This design was run with a modified .lib file in place of the original IHP SG13G2 PDK's. Gate delays, capacitances and power were changed (see the excerpt below), so these are not the results of the original IHP SG13G2. The PDK's .lef, .gds and wire RC files are unchanged.

File: src/rtl/serial_word_comparator_pkg.sv
// Shared types and constants for the serial word comparator.
package serial_word_comparator_pkg;

   localparam int unsigned NIBBLE_W = 4;

   typedef enum logic [1:0] {
      ST_IDLE = 2'd0,
      ST_SCAN = 2'd1,
      ST_DONE = 2'd2
   } state_e;

   localparam logic [1:0] SEL_EQ   = 2'b00;
   localparam logic [1:0] SEL_LT   = 2'b10;
   localparam logic [1:0] SEL_GT   = 2'b01;
   localparam logic [1:0] SEL_NONE = 2'b11;

   // Pick the flag named by a select code; the "none" code yields 0.
   function automatic logic sel_flag(input logic [1:0] sel, input logic f_lt,
                                     input logic f_eq, input logic f_gt);
      logic f;
      case (sel)
         SEL_EQ:   f = f_eq;
         SEL_LT:   f = f_lt;
         SEL_GT:   f = f_gt;
         SEL_NONE: f = 1'b0;
         default:  f = 1'b0;
      endcase
      return f;
   endfunction

endpackage

File: src/rtl/serial_word_comparator_nibble_cmp.sv
// Combinational 4-bit unsigned comparator; exactly one of lt/eq/gt is high.
module serial_word_comparator_nibble_cmp
   import serial_word_comparator_pkg::*;
(
   input  logic [NIBBLE_W-1:0] a,
   input  logic [NIBBLE_W-1:0] b,
   output logic                lt,
   output logic                eq,
   output logic                gt
);

   assign lt = (a < b);
   assign eq = (a == b);
   assign gt = (a > b);

endmodule

File: src/rtl/serial_word_comparator.sv
// Multi-cycle magnitude comparator: walks operands MSB nibble first and
// stops at the first unequal nibble, with valid/ready on both sides.
module serial_word_comparator
   import serial_word_comparator_pkg::*;
#(
   parameter int unsigned NIBBLES = 4
) (
   input  logic                         clk,
   input  logic                         rst_n,
   input  logic                         in_valid,
   output logic                         in_ready,
   input  logic [NIBBLE_W*NIBBLES-1:0]  a,
   input  logic [NIBBLE_W*NIBBLES-1:0]  b,
   input  logic [1:0]                   sel,
   output logic                         out_valid,
   input  logic                         out_ready,
   output logic                         lt,
   output logic                         eq,
   output logic                         gt,
   output logic                         result
);

   localparam int unsigned W     = NIBBLE_W * NIBBLES;
   localparam int unsigned IDX_W = (NIBBLES > 1) ? $clog2(NIBBLES) : 1;

   state_e             state_q, state_d;
   logic [W-1:0]       a_q, a_d;
   logic [W-1:0]       b_q, b_d;
   logic [1:0]         sel_q, sel_d;
   logic [IDX_W-1:0]   idx_q, idx_d;
   logic               lt_q, lt_d;
   logic               eq_q, eq_d;
   logic               gt_q, gt_d;
   logic               result_q, result_d;
   logic               in_ready_q, in_ready_d;
   logic               out_valid_q, out_valid_d;

   logic [NIBBLE_W-1:0] nib_a;
   logic [NIBBLE_W-1:0] nib_b;
   logic                cmp_lt;
   logic                cmp_eq;
   logic                cmp_gt;

   // Select the nibble pair addressed by the scan index.
   always_comb begin
      nib_a = '0;
      nib_b = '0;
      for (int unsigned i = 0; i < NIBBLES; i++) begin
         if (idx_q == IDX_W'(i)) begin
            nib_a = a_q[i*NIBBLE_W +: NIBBLE_W];
            nib_b = b_q[i*NIBBLE_W +: NIBBLE_W];
         end
      end
   end

   serial_word_comparator_nibble_cmp u_nibble_cmp (
      .a  (nib_a),
      .b  (nib_b),
      .lt (cmp_lt),
      .eq (cmp_eq),
      .gt (cmp_gt)
   );

   // Next-state and registered-output computation.
   always_comb begin
      state_d  = state_q;
      a_d      = a_q;
      b_d      = b_q;
      sel_d    = sel_q;
      idx_d    = idx_q;
      lt_d     = lt_q;
      eq_d     = eq_q;
      gt_d     = gt_q;
      result_d = result_q;

      case (state_q)
         ST_IDLE: begin
            if (in_valid) begin
               a_d     = a;
               b_d     = b;
               sel_d   = sel;
               idx_d   = IDX_W'(NIBBLES - 1);
               state_d = ST_SCAN;
            end
         end
         ST_SCAN: begin
            if (cmp_lt) begin
               lt_d     = 1'b1;
               eq_d     = 1'b0;
               gt_d     = 1'b0;
               result_d = sel_flag(sel_q, 1'b1, 1'b0, 1'b0);
               state_d  = ST_DONE;
            end else if (cmp_gt) begin
               lt_d     = 1'b0;
               eq_d     = 1'b0;
               gt_d     = 1'b1;
               result_d = sel_flag(sel_q, 1'b0, 1'b0, 1'b1);
               state_d  = ST_DONE;
            end else if (cmp_eq) begin
               if (idx_q == '0) begin
                  lt_d     = 1'b0;
                  eq_d     = 1'b1;
                  gt_d     = 1'b0;
                  result_d = sel_flag(sel_q, 1'b0, 1'b1, 1'b0);
                  state_d  = ST_DONE;
               end else begin
                  idx_d = idx_q - IDX_W'(1);
               end
            end
         end
         ST_DONE: begin
            if (out_ready) begin
               lt_d     = 1'b0;
               eq_d     = 1'b0;
               gt_d     = 1'b0;
               result_d = 1'b0;
               state_d  = ST_IDLE;
            end
         end
         default: begin
            state_d = ST_IDLE;
         end
      endcase

      in_ready_d  = (state_d == ST_IDLE);
      out_valid_d = (state_d == ST_DONE);
   end

   // State and datapath registers; reset discards any captured operands.
   always_ff @(posedge clk or negedge rst_n) begin
      if (!rst_n) begin
         state_q     <= ST_IDLE;
         a_q         <= '0;
         b_q         <= '0;
         sel_q       <= '0;
         idx_q       <= '0;
         lt_q        <= 1'b0;
         eq_q        <= 1'b0;
         gt_q        <= 1'b0;
         result_q    <= 1'b0;
         in_ready_q  <= 1'b1;
         out_valid_q <= 1'b0;
      end else begin
         state_q     <= state_d;
         a_q         <= a_d;
         b_q         <= b_d;
         sel_q       <= sel_d;
         idx_q       <= idx_d;
         lt_q        <= lt_d;
         eq_q        <= eq_d;
         gt_q        <= gt_d;
         result_q    <= result_d;
         in_ready_q  <= in_ready_d;
         out_valid_q <= out_valid_d;
      end
   end

   assign in_ready  = in_ready_q;
   assign out_valid = out_valid_q;
   assign lt        = lt_q;
   assign eq        = eq_q;
   assign gt        = gt_q;
   assign result    = result_q;

endmodule

File: config.mk
export PLATFORM = ihp-sg13g2
export DESIGN_NAME = serial_word_comparator
export DESIGN_NICKNAME = d
export VERILOG_FILES = /design/src/rtl/serial_word_comparator_pkg.sv /design/src/rtl/serial_word_comparator_nibble_cmp.sv /design/src/rtl/serial_word_comparator.sv
export SDC_FILE = /design/constraint.sdc
export NUM_CORES = 1
export LEC_CHECK = 0
export ABC_CLOCK_PERIOD_IN_PS = 4900
export BUFFER_PORTS_ARGS = -buffer_cell sg13g2_buf_4
export CORE_MARGIN = 20
export CORE_UTILIZATION = 40
export CTS_CLUSTER_DIAMETER = 80
export DETAILED_ROUTE_END_ITERATION = 10
export GPL_ROUTABILITY_DRIVEN = 0
export LIB_FILES = /design/modified/sg13g2_stdcell_typ_1p20V_25C.lib
export SLEW_MARGIN = 20
export SYNTH_ARGS = -nofsm -noshare
export SYNTH_HDL_FRONTEND = slang
export SYNTH_SLANG_ARGS = --single-unit
File: constraint.sdc
create_clock -name clk -period 4.9 [get_ports clk]
set_clock_uncertainty 0.2 [all_clocks]
set_input_delay 0.245 -clock clk [delete_from_list [all_inputs] [get_ports clk]]
set_output_delay 0.245 -clock clk [all_outputs]
set_load 0.05 [all_outputs]
File: ihp-sg13g2_excerpts/config.mk
# Excerpt of ihp-sg13g2/config.mk
# A value set with ?= is a default, which the design's own settings replace.
export DONT_USE_CELLS += \
sg13g2_lgcp_1 \
sg13g2_sighold \
sg13g2_slgcp_1 \
sg13g2_dfrbp_2
export IO_PLACER_V ?= Metal2
export IO_PLACER_H ?= Metal3
export MIN_ROUTING_LAYER    ?= Metal2
export MAX_ROUTING_LAYER    ?= Metal5
File: ihp-sg13g2_excerpts/tech.lef
# Excerpt of ihp-sg13g2/lef/sg13g2_tech.lef
LAYER Metal1
  TYPE ROUTING ;
  DIRECTION HORIZONTAL ;
  PITCH 0.42 ;
  WIDTH 0.16 ;
END Metal1
LAYER Metal2
  TYPE ROUTING ;
  DIRECTION VERTICAL ;
  PITCH 0.48 ;
  WIDTH 0.20 ;
END Metal2
LAYER Metal3
  TYPE ROUTING ;
  DIRECTION HORIZONTAL ;
  PITCH 0.42 ;
  WIDTH 0.20 ;
END Metal3
LAYER Metal4
  TYPE ROUTING ;
  DIRECTION VERTICAL ;
  PITCH 0.48 ;
  WIDTH 0.20 ;
END Metal4
LAYER Metal5
  TYPE ROUTING ;
  DIRECTION HORIZONTAL ;
  PITCH 0.42 ;
  WIDTH 0.20 ;
END Metal5
# Excerpt of ihp-sg13g2/lef/sg13g2_stdcell.lef
SITE CoreSite
  CLASS CORE ;
  SIZE 0.48 BY 3.78 ;
END CoreSite
File: ihp-sg13g2_excerpts/setRC.tcl
# Excerpt of ihp-sg13g2/setRC.tcl
# kohm/um and pF/um, for estimates until the routed wires are extracted.
set_layer_rc -layer Metal2 -resistance 2.53519E-03 -capacitance 1.69121E-04
set_layer_rc -layer Metal3 -resistance 1.54329E-03 -capacitance 1.82832E-04
set_layer_rc -layer Metal4 -resistance 6.31424E-04 -capacitance 1.66454E-04
set_layer_rc -layer Metal5 -resistance 6.84051E-04 -capacitance 8.57431E-05
set_wire_rc -signal -resistance 2.07259E-03 -capacitance 1.73072E-04
set_wire_rc -clock -resistance 2.48603E-03 -capacitance 1.44812E-04
File: ihp-sg13g2_excerpts/modified/cells.lib
/* modified .lib: these are not the original PDK's values */
/* Excerpt of the modified library that the flow read. It holds, for a selection of cell families,
   the type with the most instances after synthesis of run 1. Some cells of the worst setup path
   after synthesis of run 1 are included. Some of that path's arcs have their delay table, with only
   the index points near the path's slews and loads. Where several tables fit an arc's edges, the
   slowest sets its delay; tables that set no delay on this path are left out. Further tables are
   examples, with their first few index points only. Other cells, attributes and tables are omitted.
   */
/* /design/modified/sg13g2_stdcell_typ_1p20V_25C.lib (modified) */
library (sg13g2_stdcell_typ_1p20V_25C) {
  delay_model : table_lookup;
  capacitive_load_unit (1,pf);
  leakage_power_unit : "1pW";
  time_unit : "1ns";
  voltage_unit : "1V";
  nom_voltage : 1.2;
  power_lut_template (POWER_7x7ds1) {
    variable_1 : input_transition_time;
    variable_2 : total_output_net_capacitance;
  }
  lu_table_template (TIMING_DELAY_7x7ds1) {
    variable_1 : input_net_transition;
    variable_2 : total_output_net_capacitance;
  }
  power_lut_template (passive_POWER_7x1ds1) {
    variable_1 : input_transition_time;
  }
  cell (sg13g2_a221oi_1) {
    area : 14.5152;
    cell_leakage_power : 172.063;
    pin (Y) {
      direction : "output";
      function : "!((A1*A2)+(B1*B2)+C1)";
      timing () {
        related_pin : "A1";
        timing_sense : negative_unate;
        timing_type : combinational;
        cell_rise (TIMING_DELAY_7x7ds1) {
          index_1 ("0.0186, 0.0966");
          index_2 ("0.001, 0.0234, 0.039");
          values ( \
            "0.129216, 0.371893, 0.538354", \
            "0.163516, 0.408738, 0.575613" \
          );
        }
      }
    }
    pin (A1) {
      direction : "input";
      capacitance : 0.00409384;
      rise_capacitance : 0.00405892;
      fall_capacitance : 0.00412875;
    }
    pin (A2) {
      direction : "input";
      capacitance : 0.00414341;
      rise_capacitance : 0.00421005;
      fall_capacitance : 0.00407678;
    }
    pin (B1) {
      direction : "input";
      capacitance : 0.00403585;
      rise_capacitance : 0.00402437;
      fall_capacitance : 0.00404733;
    }
    pin (B2) {
      direction : "input";
      capacitance : 0.00416841;
      rise_capacitance : 0.00425764;
      fall_capacitance : 0.0040792;
    }
    pin (C1) {
      direction : "input";
      capacitance : 0.00394114;
      rise_capacitance : 0.00404805;
      fall_capacitance : 0.00383423;
    }
  }
  cell (sg13g2_and2_1) {
    area : 9.072;
    cell_leakage_power : 94.9509;
    pin (X) {
      direction : "output";
      function : "(A*B)";
      timing () {
        related_pin : "A";
        timing_sense : positive_unate;
        timing_type : combinational;
        cell_rise (TIMING_DELAY_7x7ds1) {
          index_1 ("0.0186, 0.0966");
          index_2 ("0.001, 0.0234, 0.039");
          values ( \
            "0.0848608, 0.172905, 0.228845", \
            "0.126064, 0.215354, 0.271196" \
          );
        }
      }
    }
    pin (A) {
      direction : "input";
      capacitance : 0.00259341;
      rise_capacitance : 0.00259526;
      fall_capacitance : 0.00259155;
    }
    pin (B) {
      direction : "input";
      capacitance : 0.00258684;
      rise_capacitance : 0.00264129;
      fall_capacitance : 0.00253239;
    }
  }
  cell (sg13g2_buf_1) {
    area : 7.2576;
    cell_leakage_power : 113.627;
    pin (X) {
      direction : "output";
      function : "A";
    }
    pin (A) {
      direction : "input";
      capacitance : 0.0026708;
      rise_capacitance : 0.00270542;
      fall_capacitance : 0.00263618;
    }
  }
  cell (sg13g2_buf_16) {
    area : 45.36;
    pin (X) {
      direction : "output";
      function : "A";
      timing () {
        related_pin : "A";
        timing_sense : positive_unate;
        timing_type : combinational;
        cell_rise (TIMING_DELAY_7x7ds1) {
          index_1 ("0.0966, 0.174, 0.3294");
          index_2 ("0.001, 0.3744");
          values ( \
            "0.117949, 0.212658", \
            "0.148713, 0.245962", \
            "0.19345, 0.296063" \
          );
        }
      }
    }
    pin (A) {
      direction : "input";
      capacitance : 0.0201189;
      rise_capacitance : 0.0204562;
      fall_capacitance : 0.0197815;
    }
  }
  cell (sg13g2_dfrbpq_1) {
    area : 48.9888;
    cell_leakage_power : 689.197;
    pin (Q) {
      direction : "output";
      function : "IQ";
      timing () {
        related_pin : "CLK";
        timing_sense : non_unate;
        timing_type : rising_edge;
        cell_rise (TIMING_DELAY_7x7ds1) {
          index_1 ("0.0186, 0.0966");
          index_2 ("0.039, 0.0648");
          values ( \
            "0.384064, 0.488276", \
            "0.439544, 0.543237" \
          );
        }
      }
    }
    pin (CLK) {
      direction : "input";
      capacitance : 0.0034621;
      rise_capacitance : 0.00371169;
      fall_capacitance : 0.00317091;
      internal_power () {
        rise_power (passive_POWER_7x1ds1) {
          index_1 ("0.0186, 0.0966");
          values ( \
            "0.0123724, 0.0119398" \
          );
        }
      }
    }
    pin (D) {
      direction : "input";
      capacitance : 0.00177452;
      rise_capacitance : 0.00176191;
      fall_capacitance : 0.00178715;
    }
    pin (RESET_B) {
      direction : "input";
      capacitance : 0.00635832;
      rise_capacitance : 0.00637074;
      fall_capacitance : 0.00634798;
    }
    ff (IQ,IQN) {
      clear : "RESET_B'";
      clocked_on : "CLK";
      next_state : "D";
    }
  }
  cell (sg13g2_inv_1) {
    area : 5.4432;
    cell_leakage_power : 57.9629;
    pin (Y) {
      direction : "output";
      function : "!(A)";
      timing () {
        related_pin : "A";
        timing_sense : negative_unate;
        timing_type : combinational;
        cell_rise (TIMING_DELAY_7x7ds1) {
          index_1 ("0.0186, 0.0966");
          index_2 ("0.001, 0.0234");
          values ( \
            "0.0234438, 0.0967825", \
            "0.0454101, 0.145212" \
          );
        }
      }
    }
    pin (A) {
      direction : "input";
      capacitance : 0.00324022;
      rise_capacitance : 0.0032987;
      fall_capacitance : 0.00318175;
    }
  }
  cell (sg13g2_mux2_1) {
    area : 18.144;
    cell_leakage_power : 302.997;
    pin (X) {
      direction : "output";
      function : "(!S*A0)+(S*A1)";
      internal_power () {
        related_pin : "S";
        rise_power (POWER_7x7ds1) {
          index_1 ("0.0186, 0.0966, 0.174");
          index_2 ("0.001, 0.0234, 0.039");
          values ( \
            "0.0146136, 0.0152264, 0.0152706", \
            "0.0144665, 0.0150482, 0.0151423", \
            "0.0144163, 0.014884, 0.0149832" \
          );
        }
      }
    }
    pin (A0) {
      direction : "input";
      capacitance : 0.0035313;
      rise_capacitance : 0.00358522;
      fall_capacitance : 0.00347736;
    }
    pin (A1) {
      direction : "input";
      capacitance : 0.00366345;
      rise_capacitance : 0.00371716;
      fall_capacitance : 0.00360975;
    }
    pin (S) {
      direction : "input";
      capacitance : 0.00641389;
      rise_capacitance : 0.00647267;
      fall_capacitance : 0.00635512;
    }
  }
  cell (sg13g2_mux4_1) {
    area : 38.1024;
    pin (X) {
      direction : "output";
      function : "(A0*(!S0*!S1))+(A1*(S0*!S1))+(A2*(!S0*S1))+(A3*(S0*S1))";
      timing () {
        related_pin : "S0";
        timing_sense : negative_unate;
        timing_type : combinational;
        when : "(A2 * !A3 * S1)";
        cell_fall (TIMING_DELAY_7x7ds1) {
          index_1 ("0.0186, 0.0966");
          index_2 ("0.001, 0.0234, 0.039");
          values ( \
            "0.307839, 0.435731, 0.499288", \
            "0.370396, 0.498065, 0.561793" \
          );
        }
      }
    }
    pin (A0) {
      direction : "input";
      capacitance : 0.00353365;
      rise_capacitance : 0.00358887;
      fall_capacitance : 0.00347843;
    }
    pin (A1) {
      direction : "input";
      capacitance : 0.00350487;
      rise_capacitance : 0.0035567;
      fall_capacitance : 0.00345305;
    }
    pin (A2) {
      direction : "input";
      capacitance : 0.00353193;
      rise_capacitance : 0.00358496;
      fall_capacitance : 0.00347891;
    }
    pin (A3) {
      direction : "input";
      capacitance : 0.00361037;
      rise_capacitance : 0.00366191;
      fall_capacitance : 0.00355882;
    }
    pin (S0) {
      direction : "input";
      capacitance : 0.010476;
      rise_capacitance : 0.0124849;
      fall_capacitance : 0.00846696;
    }
    pin (S1) {
      direction : "input";
      capacitance : 0.00637292;
      rise_capacitance : 0.00644309;
      fall_capacitance : 0.00630276;
    }
  }
  cell (sg13g2_nand3_1) {
    area : 9.072;
    cell_leakage_power : 77.5945;
    pin (Y) {
      direction : "output";
      function : "!(A*B*C)";
      timing () {
        related_pin : "B";
        timing_sense : negative_unate;
        timing_type : combinational;
        cell_fall (TIMING_DELAY_7x7ds1) {
          index_1 ("0.0186, 0.0966");
          index_2 ("0.001, 0.0234");
          values ( \
            "0.0703755, 0.249009", \
            "0.104677, 0.294446" \
          );
        }
      }
    }
    pin (A) {
      direction : "input";
      capacitance : 0.00443485;
      rise_capacitance : 0.00449024;
      fall_capacitance : 0.00437945;
    }
    pin (B) {
      direction : "input";
      capacitance : 0.00463461;
      rise_capacitance : 0.00479696;
      fall_capacitance : 0.00447227;
    }
    pin (C) {
      direction : "input";
      capacitance : 0.00458792;
      rise_capacitance : 0.00477438;
      fall_capacitance : 0.00440146;
    }
  }
  cell (sg13g2_nor2b_1) {
    area : 9.072;
    cell_leakage_power : 102.904;
    pin (Y) {
      direction : "output";
      function : "!(A+!B_N)";
      timing () {
        related_pin : "A";
        timing_sense : negative_unate;
        timing_type : combinational;
        cell_rise (TIMING_DELAY_7x7ds1) {
          index_1 ("0.0186, 0.0966, 0.174");
          index_2 ("0.001, 0.0234, 0.039");
          values ( \
            "0.0427396, 0.203386, 0.31249", \
            "0.0704875, 0.246066, 0.355308", \
            "0.0854457, 0.28653, 0.397496" \
          );
        }
      }
    }
    pin (A) {
      direction : "input";
      capacitance : 0.00330353;
      rise_capacitance : 0.00338704;
      fall_capacitance : 0.00322003;
    }
    pin (B_N) {
      direction : "input";
      capacitance : 0.0025605;
      rise_capacitance : 0.00259463;
      fall_capacitance : 0.00252639;
    }
  }
  cell (sg13g2_o21ai_1) {
    area : 9.072;
    cell_leakage_power : 122.841;
    pin (Y) {
      direction : "output";
      function : "!((A1+A2)*B1)";
      timing () {
        related_pin : "A2";
        timing_sense : negative_unate;
        timing_type : combinational;
        cell_rise (TIMING_DELAY_7x7ds1) {
          index_1 ("0.0186, 0.0966");
          index_2 ("0.001, 0.0234, 0.039");
          values ( \
            "0.086556, 0.320219, 0.479129", \
            "0.130088, 0.372948, 0.53238" \
          );
        }
      }
      internal_power () {
        related_pin : "B1";
        rise_power (POWER_7x7ds1) {
          index_1 ("0.0186, 0.0966, 0.174");
          index_2 ("0.001, 0.0234, 0.039");
          values ( \
            "0.00255469, 0.00332939, 0.00331789", \
            "0.00232333, 0.00297335, 0.00303214", \
            "0.00254701, 0.00275514, 0.00296083" \
          );
        }
      }
    }
    pin (A1) {
      direction : "input";
      capacitance : 0.00455159;
      rise_capacitance : 0.00467664;
      fall_capacitance : 0.00442654;
    }
    pin (A2) {
      direction : "input";
      capacitance : 0.00450981;
      rise_capacitance : 0.00476218;
      fall_capacitance : 0.00425744;
    }
    pin (B1) {
      direction : "input";
      capacitance : 0.004333;
      rise_capacitance : 0.00445449;
      fall_capacitance : 0.00421151;
    }
  }
  cell (sg13g2_or2_1) {
    area : 9.072;
    cell_leakage_power : 132.129;
    pin (X) {
      direction : "output";
      function : "(A+B)";
      timing () {
        related_pin : "A";
        timing_sense : positive_unate;
        timing_type : combinational;
        cell_fall (TIMING_DELAY_7x7ds1) {
          index_1 ("0.174, 0.3294");
          index_2 ("0.001, 0.0234, 0.039");
          values ( \
            "0.136891, 0.201358, 0.236242", \
            "0.165442, 0.233189, 0.268595" \
          );
        }
      }
    }
    pin (A) {
      direction : "input";
      capacitance : 0.002765;
      rise_capacitance : 0.00275442;
      fall_capacitance : 0.00277557;
    }
    pin (B) {
      direction : "input";
      capacitance : 0.00257277;
      rise_capacitance : 0.00263084;
      fall_capacitance : 0.0025147;
    }
  }
  cell (sg13g2_xor2_1) {
    area : 14.5152;
    cell_leakage_power : 116.435;
    pin (X) {
      direction : "output";
      function : "(A^B)";
      timing () {
        related_pin : "A";
        timing_sense : non_unate;
        timing_type : combinational;
        cell_rise (TIMING_DELAY_7x7ds1) {
          index_1 ("0.0186, 0.0966, 0.174");
          index_2 ("0.001, 0.0234, 0.039");
          values ( \
            "0.0522663, 0.169694, 0.250119", \
            "0.0777322, 0.199153, 0.27984", \
            "0.0933165, 0.223951, 0.305314" \
          );
        }
      }
    }
    pin (A) {
      direction : "input";
      capacitance : 0.00729649;
      rise_capacitance : 0.00738334;
      fall_capacitance : 0.00720964;
    }
    pin (B) {
      direction : "input";
      capacitance : 0.00652222;
      rise_capacitance : 0.0066253;
      fall_capacitance : 0.00641915;
    }
  }
}
The following results are with the modified .lib, not the original.
# == After elaboration in Yosys (flattened, before gate mapping) ==
# Index checks and enable logic that the tools add are counted.
# totals
out_inout_bits,6
reg_bits,44
in_bits,38
# classes
order_cmp,2
n_eq_ne,18
reduce_logical,12
n_addsub,1
mux,43
# op_table
cell,count
4-bit 2-to-1 mux,8
2-bit 2-to-1 mux,11
1-bit 2-to-1 mux,15
1-bit one-hot mux with 2 select lines,7
2-bit equality test (second input constant),6
2-bit inequality test (second input constant),6
3-bit OR reduction,3
2-bit logical NOT,4
4-bit inequality test (second input constant),2
2-bit by 1-bit equality test with 1-bit output (second input constant),3
2-bit one-hot mux with 3 select lines,1
6-bit AND reduction,1
4-bit equality test,1
4-bit > comparator,1
4-bit less-than comparator,1
2-bit one-hot mux with 2 select lines,1
4-bit AND reduction,1
2-bit nonzero test,2
2-bit AND reduction,1
2-bit by 1-bit subtractor with 2-bit output (second input constant),1

# == Longest topological paths before layout ==
# Gate-level depths: netlist of run 1.
# depth
word_depth,11
depth_mapped,10

# == By module ==
# A second synthesis of run 1 with hierarchy kept.
# hier_totals
cells_unflattened,157
hier_area_um2,3737.6
# modules_own_cells
mod,cells_each,instances,area_each_um2,seq_area_each_um2
serial_word_comparator,136,1,3532.6,2106.5
serial_word_comparator_nibble_cmp,21,1,205.0,0.0

# == Worst setup path after synthesis of run 1 ==
# No wires, ideal clock.
# synth_timing
path_type,register to register
startpoint,register idx_q[1]
endpoint,register lt_q (netlist: lt)
required_ps,4475
setup_slack_ps,2333
n_path_buf,3
arrival_time_ps,2142
path_stages_with_launch,11
synth_period_minus_slack_ps,2567
setup_time_ps,225
cell_sequence,dfrbpq_1 > buf_16 > mux4_1 > nand2b_2 > nand4_1 > or2_1 > buf_4 > o21ai_1 > buf_4 > nand3_1 > o21ai_1
# synth_between
elab_chain_cells,9
elab_cells_between_ends,21
# synth_rtl
element,line,text
from (decl),serial_word_comparator.sv:30,"logic [IDX_W-1:0] idx_q, idx_d;"
from (signal assigned),serial_word_comparator.sv:148,idx_q <= idx_d;
2-bit logical NOT,"serial_word_comparator.sv:49, serial_word_comparator.sv:100",
4-bit 2-to-1 mux (4 in a row),serial_word_comparator.sv:49,if (idx_q == IDX_W'(i)) begin
4-bit > comparator,serial_word_comparator_nibble_cmp.sv:14,assign gt = (a > b);
1-bit 2-to-1 mux,serial_word_comparator.sv:93,end else if (cmp_gt) begin
1-bit 2-to-1 mux,serial_word_comparator.sv:87,if (cmp_lt) begin
1-bit one-hot mux with 2 select lines,serial_word_comparator.sv:76,case (state_q)
to (signal assigned),serial_word_comparator.sv:149,lt_q <= lt_d;
to (decl),serial_word_comparator.sv:31,"logic lt_q, lt_d;"
# Several ways; a longest one is shown, not always the timed one.
# A chain may end at the register's enable or synchronous reset.

# == Final worst setup path of run 1 ==
# layout_timing
startpoint,register idx_q[1]
endpoint,register eq_q (netlist: eq)
# layout_between
elab_chain_cells,9
elab_cells_between_ends,21
# layout_rtl
element,line,text
2-bit logical NOT,"serial_word_comparator.sv:49, serial_word_comparator.sv:100",
4-bit 2-to-1 mux (4 in a row),serial_word_comparator.sv:49,
4-bit > comparator,serial_word_comparator_nibble_cmp.sv:14,
1-bit 2-to-1 mux,serial_word_comparator.sv:93,
1-bit 2-to-1 mux,serial_word_comparator.sv:87,
1-bit one-hot mux with 2 select lines,serial_word_comparator.sv:76,
to (signal assigned),serial_word_comparator.sv:150,eq_q <= eq_d;
to (decl),serial_word_comparator.sv:32,"logic eq_q, eq_d;"
# Several ways; a longest one is shown, not always the timed one.

# == Use of the excerpt's cells after synthesis of run 1 ==
# synth_cells_by_type
cell_type,count,area_um2
dfrbpq_1,43,2106.5
mux2_1,34,616.9
o21ai_1,9,81.6
mux4_1,8,304.8
nand3_1,7,63.5
inv_1,7,38.1
nor2b_1,6,54.4
buf_1,3,21.8
a221oi_1,2,29.0
xor2_1,2,29.0
or2_1,2,18.1
buf_16,1,45.4
and2_1,1,9.1
types not in the excerpt (12),24,259.4
all cells,149,3677.7

# == Slew, load and delay along the worst setup path after synthesis of run 1 ==
# No wires, ideal clock.
# synth_path_start
path_type,register to register
launch_clk_at_ns,0.0000
# synth_path_arcs
cell_type,arc,edge_in_out,input_slew_ns,load_cap_pF,arc_delay_ns,out_arrival_ns
dfrbpq_1,CLK -> Q,rise -> rise,0.0000,0.0454,0.3968,0.3968
buf_16,A -> X,rise -> rise,0.2775,0.0724,0.1978,0.5946
mux4_1,S0 -> X,rise -> fall,0.0542,0.0182,0.4343,1.0289
nand2b_2,B -> Y,fall -> rise,0.1340,0.0048,0.0679,1.0968
nand4_1,B -> Y,rise -> fall,0.0544,0.0135,0.2428,1.3396
or2_1,A -> X,fall -> fall,0.2438,0.0042,0.1591,1.4987
buf_4,A -> X,fall -> fall,0.0346,0.0195,0.1046,1.6033
o21ai_1,A2 -> Y,fall -> rise,0.0383,0.0046,0.1350,1.7383
buf_4,A -> X,rise -> rise,0.1242,0.0366,0.1927,1.9310
nand3_1,B -> Y,rise -> fall,0.0712,0.0042,0.1202,2.0511
o21ai_1,B1 -> Y,fall -> rise,0.1440,0.0018,0.0910,2.1421
# synth_capture
arrival_time_ns,2.1421
required_ns,4.4748
setup_slack_ns,2.3327

The following results are with the modified .lib, not the original.
==> run metrics, run 1 <==
Reg2Reg Depth=8; P_leak=333 nW; MaxCap Viol Count=0; synthesized cell area=3680 sq um; core region area=8670 sq um; YS warnings=1; RSZ-0062 raised after global routing=no; RR Startpoint=idx_q[1]; vias in the first global route=1,481; DR pass1 iterations=4; minimum clock period=3.52 ns; worst hold path class=primary input to register; # Post-CTS Setup Buffers=0; Post-Syn Nets=187; Hold Fails Final Rpt=0; total gr overflow=0; share of layout cells above drive strength 1=23.2%; Tot Pwr=0.00162 W; Worst Setup SP=idx_q[1]; drt total wl=6.32 mm; hold depth=2; WL Metal3=2.91 mm; commonest non-fill, non-tap cell in the layout=buf_4; Pwr Density=340 nW/um^2; FF-to-FF setup slack=1.38 ns; routed length per instance=27.1 um; port bufs=43; synthesized flop and latch total=43; synth unique cells=25; status=complete, no violations; Period Utilization, post-route=71.8%; Startpoint Class=register; Max Fanout on Critical Path=8; max incr delay on CP=0.59 ns; clock sinks=43; Crit Path Category=register to register; syn avg cell area=24.7 sq um; worst-margin pin slew=0.691 ns; post-detail-place hpwl=5.14 mm; Metal2 wire length=3.30 mm; die height=136 um; WP depth=8; diodes inserted=0; Die Area=18,500 sq um; drt drc=0; CP max stage cell=mux4_1; via count=1,370; fin. max-slew vios=0; slew margin rel.=72.4%; Cell Chain, Critical Path=buf_1 -> mux4_1 -> nand2b_2 -> nand4_1 -> or2_1 -> o21ai_1 -> nand3_1 -> o21ai_1; first-pass GRT wire length=9.74 mm; Clock Latency Late Sink=0.32 ns; worst vdd ir=1.89 mV; Final setup viols=0; CP required=4.77 ns; Die Wd=136 um; Antenna Nets Post-Route=0; DR vias/cell=5.88; most frequent cells in the layout=buf_4, dfrbpq_1, mux2_1, dlygate4sd3_1, buf_1; Crit. End Element=register; Clock Path Buffers=2; CTS resizes=0; Metal4 wire length=104 um; initial antenna violation count=0; Worst-path clk slew=0.06 ns; CTS tree=built; Setup TNS=0 ns; num rows=24; GRT Util Overall=5.01%; DR iter-0 viols=32; Initial Utilization=42.4%; H-Tree Depth=3; Buf/Inv on CP=1; WP data arrival=3.39 ns; pin count of the biggest net entering global routing=9; final net count=268; Max Fclk=284 MHz; clock buffer count from CTS=9; Mapped Cells=149; most used cell, CP=o21ai_1; Hold Crit Start=a[9]; max-fanout violation count=0; IO Count=44; clock tree root buffer cell=buf_4; Seq/Total Area, Yosys=57.3%; fillers=436; Fin Hold WS=0.0201 ns; Crit path max-delay family=simple AND/OR/NAND/NOR gates; P&R area growth vs syn=29.4%; Post-Route Utilization=54.9%; FF-to-FF End=eq; hold-critical path endpoint=a_q[9]; tap cells=0
[flip-flops by register name, summed over array words and instances, names as in the netlist]
register	cells
in_ready	1
gt	1
out_valid	1
state_q	1
idx_q	2
eq	1
lt	1
a_q	16
result	1
b_q	16
sel_q	2
[kinds of logic after synthesis]
group           synth area share, %
flops                          57.3
compound gates                 3.85
xor+xnor                      0.789
mux                            25.6
buf+inv                        4.29
simple gates                   8.19
[through the flow]
step	cell area (sq um)	setup WS (ns)	instances
floorplan	3680	2.33	149
global placement	4290	1.61	200
detailed placement	4290	1.43	200
CTS	4480	1.38	216
global route	4760	1.22	233
finish	4760	1.38	233
[synth_stat cells]
| cell type | n | area, sq um |
|---|---|---|
| dfrbpq_1 | 43 | 2110 |
| mux2_1 | 34 | 617 |
| o21ai_1 | 9 | 81.6 |
| mux4_1 | 8 | 305 |
| inv_1 | 7 | 38.1 |
| nand3_1 | 7 | 63.5 |
| nor2b_1 | 6 | 54.4 |
| nor2_1 | 5 | 36.3 |
| nand2b_1 | 4 | 36.3 |
| buf_1 | 3 | 21.8 |
| a221oi_1 | 2 | 29.0 |
| a22oi_1 | 2 | 21.7 |
| buf_4 | 2 | 29.0 |
| nand2_1 | 2 | 14.5 |
| nand4_1 | 2 | 21.8 |
| nor3_1 | 2 | 18.1 |
| or2_1 | 2 | 18.1 |
| xor2_1 | 2 | 29.0 |
| a21oi_1 | 1 | 9.07 |
| and2_1 | 1 | 9.07 |
| buf_16 | 1 | 45.4 |
| buf_8 | 1 | 23.6 |
| mux2_2 | 1 | 20.0 |
| nand2b_2 | 1 | 14.5 |
| or4_1 | 1 | 14.5 |
[where the power goes]
part / internal (W) / switching [W]
Sequential: 0.000778 / 0.0000686
Combinational: 0.000379 / 0.000211
Clock: 0.0000907 / 0.0000885
[area by class of cell]
type / count / area (sq um) / area share [%]
clock buffers: 9 / 131 / 2.74
inverters: 7 / 38.1 / 0.801
multi-input cells: 92 / 1410 / 29.7
clock inverters: 5 / 27.2 / 0.572
flip-flops and latches: 43 / 2110 / 44.3
repair buffers: 77 / 1040 / 21.9
[how the worst max path moves through the flow]
| stage | end |
|---|---|
| after floorplan | lt |
| after CTS | eq |
| after global placement | eq |
| after detailed placement | eq |
| final | eq |
| after global routing | eq |
[layer usage]
layer | vias to the layer above | part of all wire (%) | track usage (%)
Metal3 | 14 | 46 | 8.41
Metal4 | 0 | 1.6 | 0
Metal2 | 610 | 52 | 12.0
Metal1 | 746 | - | -
Metal5 | - | 0 | 0
[worst reg2reg max path: stages, from the launching register on]
cell and delay [ns]:
dfrbpq_1 0.51, buf_1 0.40, mux4_1 0.59, nand2b_2 0.08, nand4_1 0.30, or2_1 0.23, o21ai_1 0.59, nand3_1 0.26
o21ai_1 0.12
[timing repair]
| item | CTS | global route |
|---|---|---|
| endpoints found under the hold margin | 3 | 17 |
| hold buffers | 2 | 17 |
| setup endpoints to repair | 0 | 0 |
No activity file was read; power rests on OpenSTA's default activity.
==> run 2: changes to the inputs <==
--- a/config.mk
+++ b/config.mk
@@ -5,7 +5,7 @@
 export SDC_FILE = /design/constraint.sdc
 export NUM_CORES = 1
 export LEC_CHECK = 0
-export ABC_CLOCK_PERIOD_IN_PS = 4900
+export ABC_CLOCK_PERIOD_IN_PS = 3300
 export BUFFER_PORTS_ARGS = -buffer_cell sg13g2_buf_4
 export CORE_MARGIN = 20
 export CORE_UTILIZATION = 40
==> constraint.sdc (replaced) <==
create_clock -name clk -period 3.3 [get_ports clk]
set_clock_uncertainty 0.2 [all_clocks]
set_input_delay 0.165 -clock clk [delete_from_list [all_inputs] [get_ports clk]]
set_output_delay 0.165 -clock clk [all_outputs]
set_load 0.05 [all_outputs]
The following results are with the modified .lib, not the original.
==> run metrics, run 2 (synthesis results as in run 1) <==
Worst-path clk slew=0.06 ns; Max Fanout on Critical Path=7; Antenna Nets Post-Route=0; worst vdd ir=2.19 mV; Place WS=0.202 ns; clock sinks=43; Crit path max-delay family=simple AND/OR/NAND/NOR gates; CTS resizes=0; Period Utilization, post-route=86.7%; clock buffer count from CTS=9; diodes inserted=0; GRT Util Overall=5.38%; Clock Path Buffers=2; Fin Hold WS=0.276 ns; pin count of the biggest net entering global routing=9; Metal3 usage=8.66%; P&R area growth vs syn=38.7%; max-fanout violation count=0; FF-to-FF End=lt; Startpoint Class=register; max incr delay on CP=0.64 ns; MaxCap Viol Count=0; WL Metal3=2.95 mm; worst hold path class=register to register; Die Area=18,500 sq um; Crit Path Category=register to register; slew margin rel.=81.3%; Hold Fails Final Rpt=0; most used cell, CP=o21ai_1; initial antenna violation count=0; CTS tree=built; drt total wl=6.70 mm; worst-margin pin slew=0.469 ns; tap cells=0; clock tree root buffer cell=buf_4; Initial Utilization=42.4%; WP data arrival=2.74 ns; Max Fclk=350 MHz; vias in the first global route=1,676; core region area=8670 sq um; total gr overflow=0; Placement Cell Area=4310 sq um; IO Count=44; RR Startpoint=idx_q[1]; Crit. End Element=register; Metal4 wire length=59 um; Final Worst Setup Slack=0.439 ns; GRT Metal4 Usage=0%; Hold Crit Start=result; routed length per instance=26.3 um; DR vias/cell=5.73; via count=1,462; FF-to-FF setup slack=0.44 ns; Pwr Density=479 nW/um^2; DR iter-0 viols=60; port bufs=43; hold-critical path endpoint=result; Metal2 Usage GRT=13.4%; RSZ-0062 raised after global routing=no; Tot Pwr=0.00244 W; largest registers=a_q x16, b_q x16; CP required=3.18 ns; CP max stage cell=mux4_1; commonest non-fill, non-tap cell in the layout=buf_4; final net count=290; Setup TNS=0 ns; die height=136 um; num rows=24; hold depth=2; DR pass1 iterations=4; post-route cell area=5100 sq um; most crowded layer after global routing=Metal2; minimum clock period=2.86 ns; Reg2Reg Depth=8; post-detail-place hpwl=5.26 mm; H-Tree Depth=3; status=complete, no violations; Cell Chain, Critical Path=mux4_1 -> nand2b_1 -> nand4_1 -> or2_1 -> o21ai_1 -> buf_2 -> nand3_1 -> o21ai_1; Final setup viols=0; Buf/Inv on CP=1; most frequent cells in the layout=buf_4, dfrbpq_1, dlygate4sd3_1, mux2_1, buf_1; P_leak=313 nW; drt drc=0; share of layout cells above drive strength 1=22.4%; first-pass GRT wire length=10.8 mm; Metal2 wire length=3.69 mm; Die Wd=136 um; Clock Latency Late Sink=0.31 ns; fin. max-slew vios=0
[run 2: cell types whose count changed in the layout (fill, tap and decap cells not counted), sizes merged]
cell	previous run	this run
buf	67	70
dlygate4sd3	19	38
[run 2: routing by layer]
layer	vias up	part of all wire, %
Metal5	-	0
Metal4	0	0.88
Metal3	10	44
Metal2	660	55
Metal1	792	-
[run 2: worst min-delay path, cell delays in order (launching register included)]
cell and delay, ns:
dfrbpq_1 0.28, nand3_1 0.07, o21ai_1 0.07
[run 2: layout make-up]
cell class / count / area, sq um
clock buffer: 9 / 131
clock inverter: 5 / 27.2
fill: 420 / 3560
inverter: 7 / 38.1
multi-input combinational: 92 / 1410
sequential: 43 / 2110
timing repair buffer: 99 / 1390
[run 2: power breakdown]
group	internal, W	switching (W)	total [W]
registers	0.00116	0.000109	0.00126
clock network	0.000135	0.000128	0.000263
logic	0.000591	0.000326	0.000916
[run 2: what timing repair did]
item	CTS	global route
hold endpoints to repair	40	0
setup endpoints to repair	0	1
setup buffers	0	1
hold buffers	38	0
[run 2: worst max-delay path by stage]
stage              from     end  slack [ns]  cells after the start
6_report       idx_q[1]      lt        0.44                      8
5_1_grt        idx_q[1]  result        0.26                      8
4_1_cts        idx_q[1]      lt        0.19                      7
3_5_place_dp   idx_q[1]      lt        0.20                      7
3_3_place_gp   idx_q[1]      lt        0.32                      7
2_1_floorplan  idx_q[1]      lt        0.73                     10
[run 2: stage by stage]
stage | cells | utilization, %
floorplan | 149 | -
detailed placement | 202 | 49.8
global route | 255 | 58.9
CTS | 254 | 58.8
global placement | 202 | 49.8
finish | 255 | 58.9
